[src/rtl/audio_stream_vol_bridge_if.sv]
// Frame stream bundle between the HPS FIFO side and the codec side.
// slave: bridge view (sinks in_*, drives out_*); master: opposite.
interface audio_stream_vol_bridge_if #(
    parameter int CHANNELS = 2,
    parameter int SAMPLE_W = 16
);
    localparam int FW = CHANNELS * SAMPLE_W;

    logic          in_valid;
    logic [FW-1:0] in_data;
    logic          in_ready;
    logic          out_valid;
    logic [FW-1:0] out_data;

    modport slave (
        input  in_valid,
        input  in_data,
        output in_ready,
        output out_valid,
        output out_data
    );

    modport master (
        output in_valid,
        output in_data,
        input  in_ready,
        input  out_valid,
        input  out_data
    );
endinterface

[src/rtl/audio_stream_vol_bridge.sv]
// Frame FIFO that primes, then replays frames on sample_tick with
// per-channel saturating volume and a saturating underrun counter.
// Ports: clk_clk/reset_reset_n; st (in_valid/in_data/in_ready,
// out_valid/out_data); play; vol/vol_set/vol_flag; sample_tick;
// level (frames stored); underrun_cnt.
module audio_stream_vol_bridge #(
    parameter int CHANNELS = 2,
    parameter int SAMPLE_W = 16,
    parameter int DEPTH    = 64,
    parameter int VOL_W    = 7
) (
    input  logic                      clk_clk,
    input  logic                      reset_reset_n,
    audio_stream_vol_bridge_if.slave  st,
    input  logic                      play,
    input  logic [CHANNELS*VOL_W-1:0] vol,
    input  logic                      vol_set,
    output logic                      vol_flag,
    input  logic                      sample_tick,
    output logic [$clog2(DEPTH):0]    level,
    output logic [15:0]               underrun_cnt
);
    localparam int FW = CHANNELS * SAMPLE_W;
    localparam int VW = CHANNELS * VOL_W;
    localparam int AW = $clog2(DEPTH);
    localparam int LW = AW + 1;
    localparam int PW = SAMPLE_W + VOL_W + 1;

    localparam logic [VOL_W-1:0] UNITY =
        {1'b1, {(VOL_W-1){1'b0}}};
    localparam logic [LW-1:0] HALF = LW'(DEPTH / 2);
    localparam logic [LW-1:0] FULL = LW'(DEPTH);

    typedef enum logic [1:0] {
        IDLE,
        PRIME,
        RUN
    } state_t;

    state_t state_q;
    state_t state_d;

    logic [FW-1:0] mem [DEPTH];
    logic [AW-1:0] wr_ptr;
    logic [AW-1:0] rd_ptr;
    logic [LW-1:0] cnt;

    logic full;
    logic empty;
    logic push;
    logic pop;
    logic flush;
    logic busy;
    logic tick_acc;
    logic copy;

    logic [VW-1:0] vol_act;
    logic [VW-1:0] vol_pend;
    logic          pend_v;

    logic          s1_v;
    logic [FW-1:0] s1_data;
    logic [VW-1:0] s1_vol;
    logic [FW-1:0] scaled;
    logic          out_v;
    logic [FW-1:0] out_q;

    assign full  = (cnt == FULL);
    assign empty = (cnt == '0);

    assign st.in_ready = (state_q != IDLE) & ~full;
    assign push        = st.in_valid & st.in_ready;

    // A tick is only honoured once the previous frame has left
    // both pipeline stages.
    assign busy     = s1_v | out_v;
    assign tick_acc = sample_tick & ~busy & (state_q == RUN);
    assign pop      = tick_acc & ~empty;
    assign flush    = ~play | (state_q == IDLE);

    // A vol_set landing on the boundary defers the copy so the
    // newest request is never overtaken by an older one.
    assign copy = pend_v & ~vol_set &
                  ((state_q != RUN) | tick_acc);

    assign vol_flag     = copy;
    assign level        = cnt;
    assign st.out_valid = out_v;
    assign st.out_data  = out_q;

    always_comb begin
        state_d = state_q;
        unique case (state_q)
            IDLE: begin
                if (play) state_d = PRIME;
            end
            PRIME: begin
                if (!play)            state_d = IDLE;
                else if (cnt >= HALF) state_d = RUN;
            end
            RUN: begin
                if (!play)                 state_d = IDLE;
                else if (tick_acc & empty) state_d = PRIME;
            end
            default: state_d = IDLE;
        endcase
    end

    always_ff @(posedge clk_clk or negedge reset_reset_n) begin
        if (!reset_reset_n) state_q <= IDLE;
        else                state_q <= state_d;
    end

    always_ff @(posedge clk_clk) begin
        if (push) mem[wr_ptr] <= st.in_data;
    end

    always_ff @(posedge clk_clk or negedge reset_reset_n) begin
        if (!reset_reset_n) begin
            wr_ptr <= '0;
            rd_ptr <= '0;
            cnt    <= '0;
        end else if (flush) begin
            wr_ptr <= '0;
            rd_ptr <= '0;
            cnt    <= '0;
        end else begin
            if (push) wr_ptr <= wr_ptr + 1'b1;
            if (pop)  rd_ptr <= rd_ptr + 1'b1;
            cnt <= cnt + LW'(push) - LW'(pop);
        end
    end

    always_ff @(posedge clk_clk or negedge reset_reset_n) begin
        if (!reset_reset_n) begin
            vol_act  <= {CHANNELS{UNITY}};
            vol_pend <= {CHANNELS{UNITY}};
            pend_v   <= 1'b0;
        end else if (vol_set) begin
            vol_pend <= vol;
            pend_v   <= 1'b1;
        end else if (copy) begin
            vol_act <= vol_pend;
            pend_v  <= 1'b0;
        end
    end

    // Stage 1: latch the frame (zero on underrun) and its gain.
    always_ff @(posedge clk_clk or negedge reset_reset_n) begin
        if (!reset_reset_n) begin
            s1_v    <= 1'b0;
            s1_data <= '0;
            s1_vol  <= {CHANNELS{UNITY}};
        end else begin
            s1_v <= tick_acc;
            if (tick_acc) begin
                s1_data <= pop ? mem[rd_ptr] : '0;
                s1_vol  <= copy ? vol_pend : vol_act;
            end
        end
    end

    for (genvar c = 0; c < CHANNELS; c++) begin : g_ch
        localparam logic signed [PW-1:0] SMAX =
            {{(PW-SAMPLE_W+1){1'b0}}, {(SAMPLE_W-1){1'b1}}};
        localparam logic signed [PW-1:0] SMIN =
            {{(PW-SAMPLE_W+1){1'b1}}, {(SAMPLE_W-1){1'b0}}};

        logic signed [SAMPLE_W-1:0] smp;
        logic signed [VOL_W:0]      gain;
        logic signed [PW-1:0]       prod;
        logic signed [PW-1:0]       shr;
        logic        [SAMPLE_W-1:0] sat;

        assign smp  = s1_data[c*SAMPLE_W +: SAMPLE_W];
        assign gain = {1'b0, s1_vol[c*VOL_W +: VOL_W]};
        assign prod = PW'(smp) * PW'(gain);
        assign shr  = prod >>> (VOL_W - 1);

        always_comb begin
            sat = shr[SAMPLE_W-1:0];
            if (shr > SMAX)      sat = SMAX[SAMPLE_W-1:0];
            else if (shr < SMIN) sat = SMIN[SAMPLE_W-1:0];
        end

        assign scaled[c*SAMPLE_W +: SAMPLE_W] = sat;
    end

    // Stage 2: register the saturated result and strobe it out.
    always_ff @(posedge clk_clk or negedge reset_reset_n) begin
        if (!reset_reset_n) begin
            out_v <= 1'b0;
            out_q <= '0;
        end else begin
            out_v <= s1_v;
            if (s1_v) out_q <= scaled;
        end
    end

    always_ff @(posedge clk_clk or negedge reset_reset_n) begin
        if (!reset_reset_n) begin
            underrun_cnt <= '0;
        end else if (tick_acc & empty &
                     (underrun_cnt != 16'hFFFF)) begin
            underrun_cnt <= underrun_cnt + 16'd1;
        end
    end
endmodule

[src/flat_wrapper.sv]
// flat-port wrapper written by rule: the top's interface ports become plain ports
module audio_stream_vol_bridge_flat 
#(
    parameter int CHANNELS = 2,
    parameter int SAMPLE_W = 16,
    parameter int DEPTH    = 64,
    parameter int VOL_W    = 7
)
  (clk_clk, reset_reset_n, play, vol, vol_set, vol_flag, sample_tick, level, underrun_cnt, st_in_valid, st_in_data, st_in_ready, st_out_valid, st_out_data);
  audio_stream_vol_bridge_if #(.CHANNELS(CHANNELS), .SAMPLE_W(SAMPLE_W)) st_i ();
  input  logic clk_clk;
  input  logic reset_reset_n;
  input  logic play;
  input  logic [CHANNELS*VOL_W-1:0] vol;
  input  logic vol_set;
  output logic vol_flag;
  input  logic sample_tick;
  output logic [$clog2(DEPTH):0] level;
  output logic [15:0] underrun_cnt;
  input wire logic [$bits(st_i.in_valid)-1:0] st_in_valid;
  input wire logic [$bits(st_i.in_data)-1:0] st_in_data;
  output wire logic [$bits(st_i.in_ready)-1:0] st_in_ready;
  output wire logic [$bits(st_i.out_valid)-1:0] st_out_valid;
  output wire logic [$bits(st_i.out_data)-1:0] st_out_data;
  assign st_i.in_valid = st_in_valid;
  assign st_i.in_data = st_in_data;
  assign st_in_ready = st_i.in_ready;
  assign st_out_valid = st_i.out_valid;
  assign st_out_data = st_i.out_data;
  audio_stream_vol_bridge #(.CHANNELS(CHANNELS), .SAMPLE_W(SAMPLE_W), .DEPTH(DEPTH), .VOL_W(VOL_W)) u_core (.clk_clk(clk_clk), .reset_reset_n(reset_reset_n), .st(st_i), .play(play), .vol(vol), .vol_set(vol_set), .vol_flag(vol_flag), .sample_tick(sample_tick), .level(level), .underrun_cnt(underrun_cnt));
endmodule
[config.mk]
export PLATFORM = ihp-sg13g2
export DESIGN_NAME = audio_stream_vol_bridge_flat
export DESIGN_NICKNAME = d
export VERILOG_FILES = /design/src/rtl/audio_stream_vol_bridge_if.sv /design/src/rtl/audio_stream_vol_bridge.sv /design/src/flat_wrapper.sv
export SDC_FILE = /design/constraint.sdc
export NUM_CORES = 2
export LEC_CHECK = 0
export BUFFER_PORTS_ARGS = -buffer_cell sg13g2_buf_4
export CORE_MARGIN = 20
export CORE_UTILIZATION = 55
export DETAILED_ROUTE_END_ITERATION = 7
export PLACE_DENSITY = 0.74
export SYNTH_ARGS = -nofsm -noshare
export SYNTH_HDL_FRONTEND = slang
export SYNTH_SLANG_ARGS = --single-unit
[constraint.sdc]
create_clock -name clk_clk -period 4.5 [get_ports clk_clk]
set_clock_uncertainty 0.2 [all_clocks]
set_input_delay 1.35 -clock clk_clk [delete_from_list [all_inputs] [get_ports clk_clk]]
set_output_delay 1.35 -clock clk_clk [all_outputs]
set_load 0.01 [all_outputs]
; ---- Word-level counts from Yosys, hierarchy flattened
; Memories as Yosys holds them, arrays and structs flattened.
; Cells that the tools add are included.
[word_totals]
wordCells = 79
rom_bits = 0
out_inout_bits = 58
regBits = 146
n_memories = 1
input_bits = 52
ramBits = 2048
latch_bits = 0
[memory_table]
columns = memory, depth, width, rd, rd_clocked_by_memory_dff, wr, line
row1 = u_core.mem, 64, 32, 1, 0, 1, audio_stream_vol_bridge.sv:43  ; logic [FW-1:0] mem [DEPTH];
[op_classes]
shifts = 0
n_lt_le_gt_ge = 5
n_mux = 21
addsub = 5
n_bitwise = 17
reduce_logical = 7
n_mul = 2
eq_ne = 8
div_mod_pow = 0
[ops]
columns = op, n
row1 = 2-to-1 mux 16 bit, 4
row2 = multiplier 16 x 8 -> 24 bit, 2
row3 = greater-than comparator 18 x 16 -> 1 bit (second input constant), 2
row4 = < comparator 18 x 16 -> 1 bit (second input constant), 2
row5 = 2-to-1 mux 32 bit, 1
row6 = 2-to-1 mux 6 bit, 4
row7 = adder 16 x 1 -> 16 bit (second input constant), 1
row8 = != test 16 bit (second input constant), 1
row9 = 2-to-1 mux 14 bit, 1
row10 = adder 6 x 1 -> 6 bit (second input constant), 2
row11 = 2-to-1 mux 2 bit, 5
row12 = bitwise AND 1 bit, 9
row13 = nonzero test 2 bit, 4
row14 = adder 7 x 1 -> 7 bit, 1
row15 = == test 7 bit (second input constant), 1
row16 = greater-or-equal comparator 7 x 6 -> 1 bit (second input constant), 1
row17 = logical NOT 7 bit, 1
row18 = 2-to-1 mux 7 bit, 1
row19 = subtractor 7 x 1 -> 7 bit, 1
row20 = case mux 2 bit (3 select lines), 1
row21 = inverter 1 bit, 5
row22 = 2-to-1 mux 1 bit, 4
row23 = != test 2 bit (second input constant), 2
row24 = != test 3 x 2 -> 1 bit (second input constant), 1
row25 = other kinds (6), 8

; ---- Depth between registers and ports, before layout
[depth]
ltp_word = 8
depth_mapped = 30
depth_no_buf = 19

; ---- Worst setup path before layout
; OpenSTA, ideal clock, no wires.
[synth_path]
path_type = input-to-output
startpoint = input sample_tick
endpoint = output vol_flag
cell_stages = 6
t_required_ps = 2950
path_slack_ps = 945
t_arrival_ps = 2005
path_buffers = 2
path_cell_list = inv_1 > nor3_1 > nor2b_1 > nor3_1 > buf_1 > buf_1
[synth_via]
elab_chain_cells = 4
[synth_lines]
columns = item, line
row1 = from (decl), flat_wrapper.sv:17  ; input logic sample_tick;
row2 = bitwise AND 1 bit (2 in series), audio_stream_vol_bridge.sv:77  ; assign tick_acc = sample_tick & ~busy & (state_q == RUN);
row3 = OR 1 bit, audio_stream_vol_bridge.sv:84  ; ((state_q != RUN) | tick_acc);
row4 = bitwise AND 1 bit, audio_stream_vol_bridge.sv:83  ; assign copy = pend_v & ~vol_set &
row5 = to (decl), flat_wrapper.sv:16  ; output logic vol_flag;
; No other way between the ends.

; ---- Worst setup path in the final report
[layout_path]
startpoint = register u_core.s1_vol[9]
endpoint = register u_core.out_q[18] (netlist: u_core.st.out_data[18])
[layout_via]
elab_chain_cells = 4
elab_cells_between_ends = 5
cone_classes = mul (1) / order compare (2) / mux (2)
[layout_lines]
columns = item, line
row1 = from (decl), audio_stream_vol_bridge.sv:63  ; logic [VW-1:0] s1_vol;
row2 = from (signal assigned), audio_stream_vol_bridge.sv:153  ; s1_vol <= {CHANNELS{UNITY}};
row3 = from (signal assigned), audio_stream_vol_bridge.sv:158  ; s1_vol <= copy ? vol_pend : vol_act;
row4 = multiplier 16 x 8 -> 24 bit (*), audio_stream_vol_bridge.sv:177  ; assign prod = PW'(smp) * PW'(gain);
row5 = < comparator 18 x 16 -> 1 bit, audio_stream_vol_bridge.sv:183  ; else if (shr < SMIN) sat = SMIN[SAMPLE_W-1:0];
row6 = 2-to-1 mux 16 bit, audio_stream_vol_bridge.sv:183
row7 = 2-to-1 mux 16 bit (*), audio_stream_vol_bridge.sv:182  ; if (shr > SMAX) sat = SMAX[SAMPLE_W-1:0];
row8 = to (signal assigned), audio_stream_vol_bridge.sv:196  ; if (s1_v) out_q <= scaled;
row9 = to (decl), audio_stream_vol_bridge.sv:66  ; logic [FW-1:0] out_q;
; Every way passes the cells marked *; elsewhere a longest branch is shown, timed or not.
; A chain may end at the register's enable or synchronous reset.

==> out/metrics.cfg <==
[synth]
ys_warn_count = 1
synth_seq_cells = 2194
synth.distinct_cells = 38
synth.avg_cell_area_um2 = 24.5
ys.flop_type = dfrbpq_1
syn_area_um2 = 199000
seq_area_frac_synth_pct = 53.9
netlist_instances = 8141

[min_path]
min_to = u_core.st.out_data[20]
worstHoldPathType = flip-flop to flip-flop
hold_start = u_core.st.out_data[20]
holdPathStages = 2

[cells_and_area]
utilization_pct = 65.2
nFillCells = 15500
diodes = 0
nNetsFinal = 10800
finalNonFillerCells = 10800
syn2layout_area_growth_pct = 17.6
drive_above_1_share_pct = 6.57

[global_route]
grt_usage_pct = 12.4
grt_pass1_vias = 72800
antenna_found_initial = 1
grt_max_degree = 17
grt_pass1_wl_mm = 597
gr-total-overflow = 0

[power]
leakage_nw = 9480
power_density_nw_per_um2 = 200
peakVddDrop_mv = 3.55

[sta]
setup_violations = 0
worst_slack_ns = 0.334
rsz0062_at_grt = false
post-route-period-util_pct = 92.6
tightest_slew_ns = 0.878
max_freq_mhz = 240
relSlewSlack_pct = 65.0
finalCriticalPeriod_ns = 4.17
drv_slew = 0
hold_violations = 0
tns_ns = 0
drv_fanout = 1

[placed_design]
hpwl_mm = 305
place_congestion = 0.512
dp_cells = 10400
preCtsSetupSlack_ns = 0.270
portBuffers = 109

[drt]
viasPerCell = 6.40
drc = 0
antenna_left = 0
wl_metal4_mm = 10.7
routed_wl_mm = 409
dr.first_iter.drc_count = 3806
dr_total_vias = 69200
wl_metal2_mm = 210
first_pass_iters = 5
wl_per_cell_um = 37.9
wl_metal3_mm = 188

[floorplan]
initial_core_util_pct = 55.5
io_pins = 110
die_h_um = 642
rows = 158
dieArea_um2 = 412000
die_x_um = 642
nWellTaps = 0
coreArea_um2 = 359000

[clock_tree]
cts.sinks = 2194
cts_buffer_depth = 4
clock_latency_ns = 0.46
numCtsBuffers = 356
cts_tree = done
postCtsSetupRepairBufs = 0
cts_resized = 0
cts_hold_buf = 0
cts_root_buf = buf_16
ctsHtreeMaxLevel = 6
path_clk_slew_ns = 0.02

[critical_path]
critPathCaptureType = flip-flop
worstPathRequired_ns = 4.64
worstSetupPathType = flip-flop to flip-flop
worstReg2RegStart = u_core.s1_vol[9]
path_max_fanout = 8
cp.arrival_ns = 4.30
r2r_cells = 21
r2r_slack_ns = 0.33
crit_path_start_kind = flip-flop
reg2reg_to = u_core.st.out_data[18]

[outcome]
status = finished with violations
violations = fanout limit

[flow_run]
drv_cap = 0

-- metrics by stage --
step | hold WS, ns | instance area [µm²] | power [W]
after global placement | 0.0837 | 216000 | 0.0278
after CTS | 0.0932 | 234000 | 0.0468
final | 0.0908 | 234000 | 0.0469
after global routing | 0.113 | 234000 | 0.0477
after floorplan | -0.00893 | 214000 | 0.0275
after detailed placement | 0.0853 | 216000 | 0.0278
-- worst max-delay path, cell delays in order, from the launching register on --
cell and delay [ns]:
dfrbpq_1 0.20, buf_2 0.16, buf_1 0.22, nand2_1 0.14
xnor2_1 0.21, a21o_1 0.16, a221oi_1 0.27, mux2_1 0.23
and2_1 0.08, nand3_1 0.05, xor2_1 0.25, nand3_1 0.21
a21oi_2 0.12, a221oi_1 0.14, a221oi_1 0.33, o21ai_1 0.19
a21o_2 0.17, and3_2 0.11, o21ai_1 0.16, buf_1 0.22
a21oi_1 0.11, mux2_1 0.12
-- Yosys cell counts, types with 2 or more instances --
| master | number | share of area (%) |
|---|---|---|
| a21o_1 | 31 | 0.20 |
| nand3_1 | 63 | 0.29 |
| and3_2 | 2 | 0.013 |
| xnor2_1 | 249 | 1.8 |
| a22oi_1 | 89 | 0.48 |
| and3_1 | 9 | 0.057 |
| buf_16 | 6 | 0.14 |
| buf_8 | 20 | 0.24 |
| inv_2 | 2 | 0.0073 |
| dfrbpq_1 | 2194 | 54 |
| buf_4 | 40 | 0.29 |
| a21o_2 | 2 | 0.015 |
| buf_1 | 863 | 3.1 |
| or3_1 | 4 | 0.025 |
| nand3b_1 | 12 | 0.076 |
| and2_1 | 71 | 0.32 |
| mux2_1 | 2177 | 20 |
| nor3_1 | 41 | 0.19 |
| a221oi_1 | 28 | 0.20 |
| nand2b_1 | 134 | 0.61 |
| a21oi_2 | 14 | 0.10 |
| nor2_2 | 3 | 0.016 |
| nand2_2 | 12 | 0.066 |
| xor2_1 | 106 | 0.77 |
| nand4_1 | 16 | 0.087 |
| a21oi_1 | 180 | 0.82 |
| buf_2 | 64 | 0.29 |
| o21ai_1 | 276 | 1.3 |
| nor2b_1 | 58 | 0.26 |
| nor2_1 | 247 | 0.90 |
| mux4_1 | 614 | 12 |
| inv_1 | 78 | 0.21 |
| nor4_1 | 3 | 0.016 |
| nand2_1 | 372 | 1.4 |
| or2_1 | 58 | 0.26 |
-- cell type report --
class	instances	area (µm²)	area share, %
clock buffers	401	18200	7.76
multi-input cells	4873	83300	35.5
tie cells	2048	14900	6.34
clock inverters	2	18.1	0.00774
flip-flops and latches	2194	107000	45.9
repair buffers	1201	10100	4.31
inverters	80	439	0.187
-- cells by family (layout without fill, tap and decap cells) --
group	after synthesis	in the layout	share of synthesized area (%)
AOI/OAI and AO/OA	620	620	3.08
xor gates and xnor gates	355	355	2.58
DFF	2194	2194	53.9
and+or+nand+nor	1107	1107	4.56
buffers and inverters	1073	1684	4.32
muxes	2791	2791	31.5
other	1	2048	0.00364
-- sequential cells by signal (all words and copies together), names as in the netlist --
| signal | flops |
|---|---|
| u_core.level | 7 |
| u_core.vol_pend | 14 |
| u_core.pend_v | 1 |
| u_core.mem | 2048 |
| u_core.st.out_valid | 1 |
| u_core.state_q | 2 |
| u_core.s1_data | 32 |
| u_core.s1_v | 1 |
| u_core.rd_ptr | 6 |
| u_core.underrun_cnt | 16 |
| u_core.wr_ptr | 6 |
| u_core.vol_act | 14 |
| u_core.s1_vol | 14 |
| u_core.st.out_data | 32 |
-- routing by layer --
metal	track usage, %	vias to the layer above	part of all wire (%)
Metal2	29.0	33000	51
Metal4	0.276	10	2.6
Metal3	20.8	1388	46
Metal5	0.0187	-	0.053
Metal1	-	34700	-
-- report_power, final --
part           internal, W  switching (W)
sequential          0.0266      0.0000582
combinational     0.000303       0.000627
clock               0.0130        0.00628
total               0.0399        0.00696
-- placed cells by master, fill, tap and decap left out, types with 71 or more instances in the layout --
master | Yosys | routed
xnor2_1 | 249 | 249
dfrbpq_1 | 2194 | 2194
buf_2 | 64 | 127
o21ai_1 | 276 | 276
nor2_1 | 247 | 247
xor2_1 | 106 | 106
mux4_1 | 614 | 614
inv_1 | 78 | 78
nand2b_1 | 134 | 134
buf_4 | 40 | 132
mux2_1 | 2177 | 2177
a21oi_1 | 180 | 180
tiehi | 1 | 2048
buf_16 | 6 | 401
nand2_1 | 372 | 372
and2_1 | 71 | 71
a22oi_1 | 89 | 89
buf_1 | 863 | 930
-- worst max path at each step --
stage	slack [ns]	start	endpoint
floorplan	0.94	sample_tick	vol_flag
global placement	0.39	u_core.s1_vol[11]	u_core.st.out_data[16]
detailed placement	0.27	u_core.s1_vol[9]	u_core.st.out_data[17]
CTS	0.28	u_core.s1_vol[9]	u_core.st.out_data[17]
global route	0.02	u_core.s1_vol[11]	u_core.st.out_data[18]
finish	0.33	u_core.s1_vol[9]	u_core.st.out_data[18]
No activity file was read; power rests on OpenSTA's default activity.
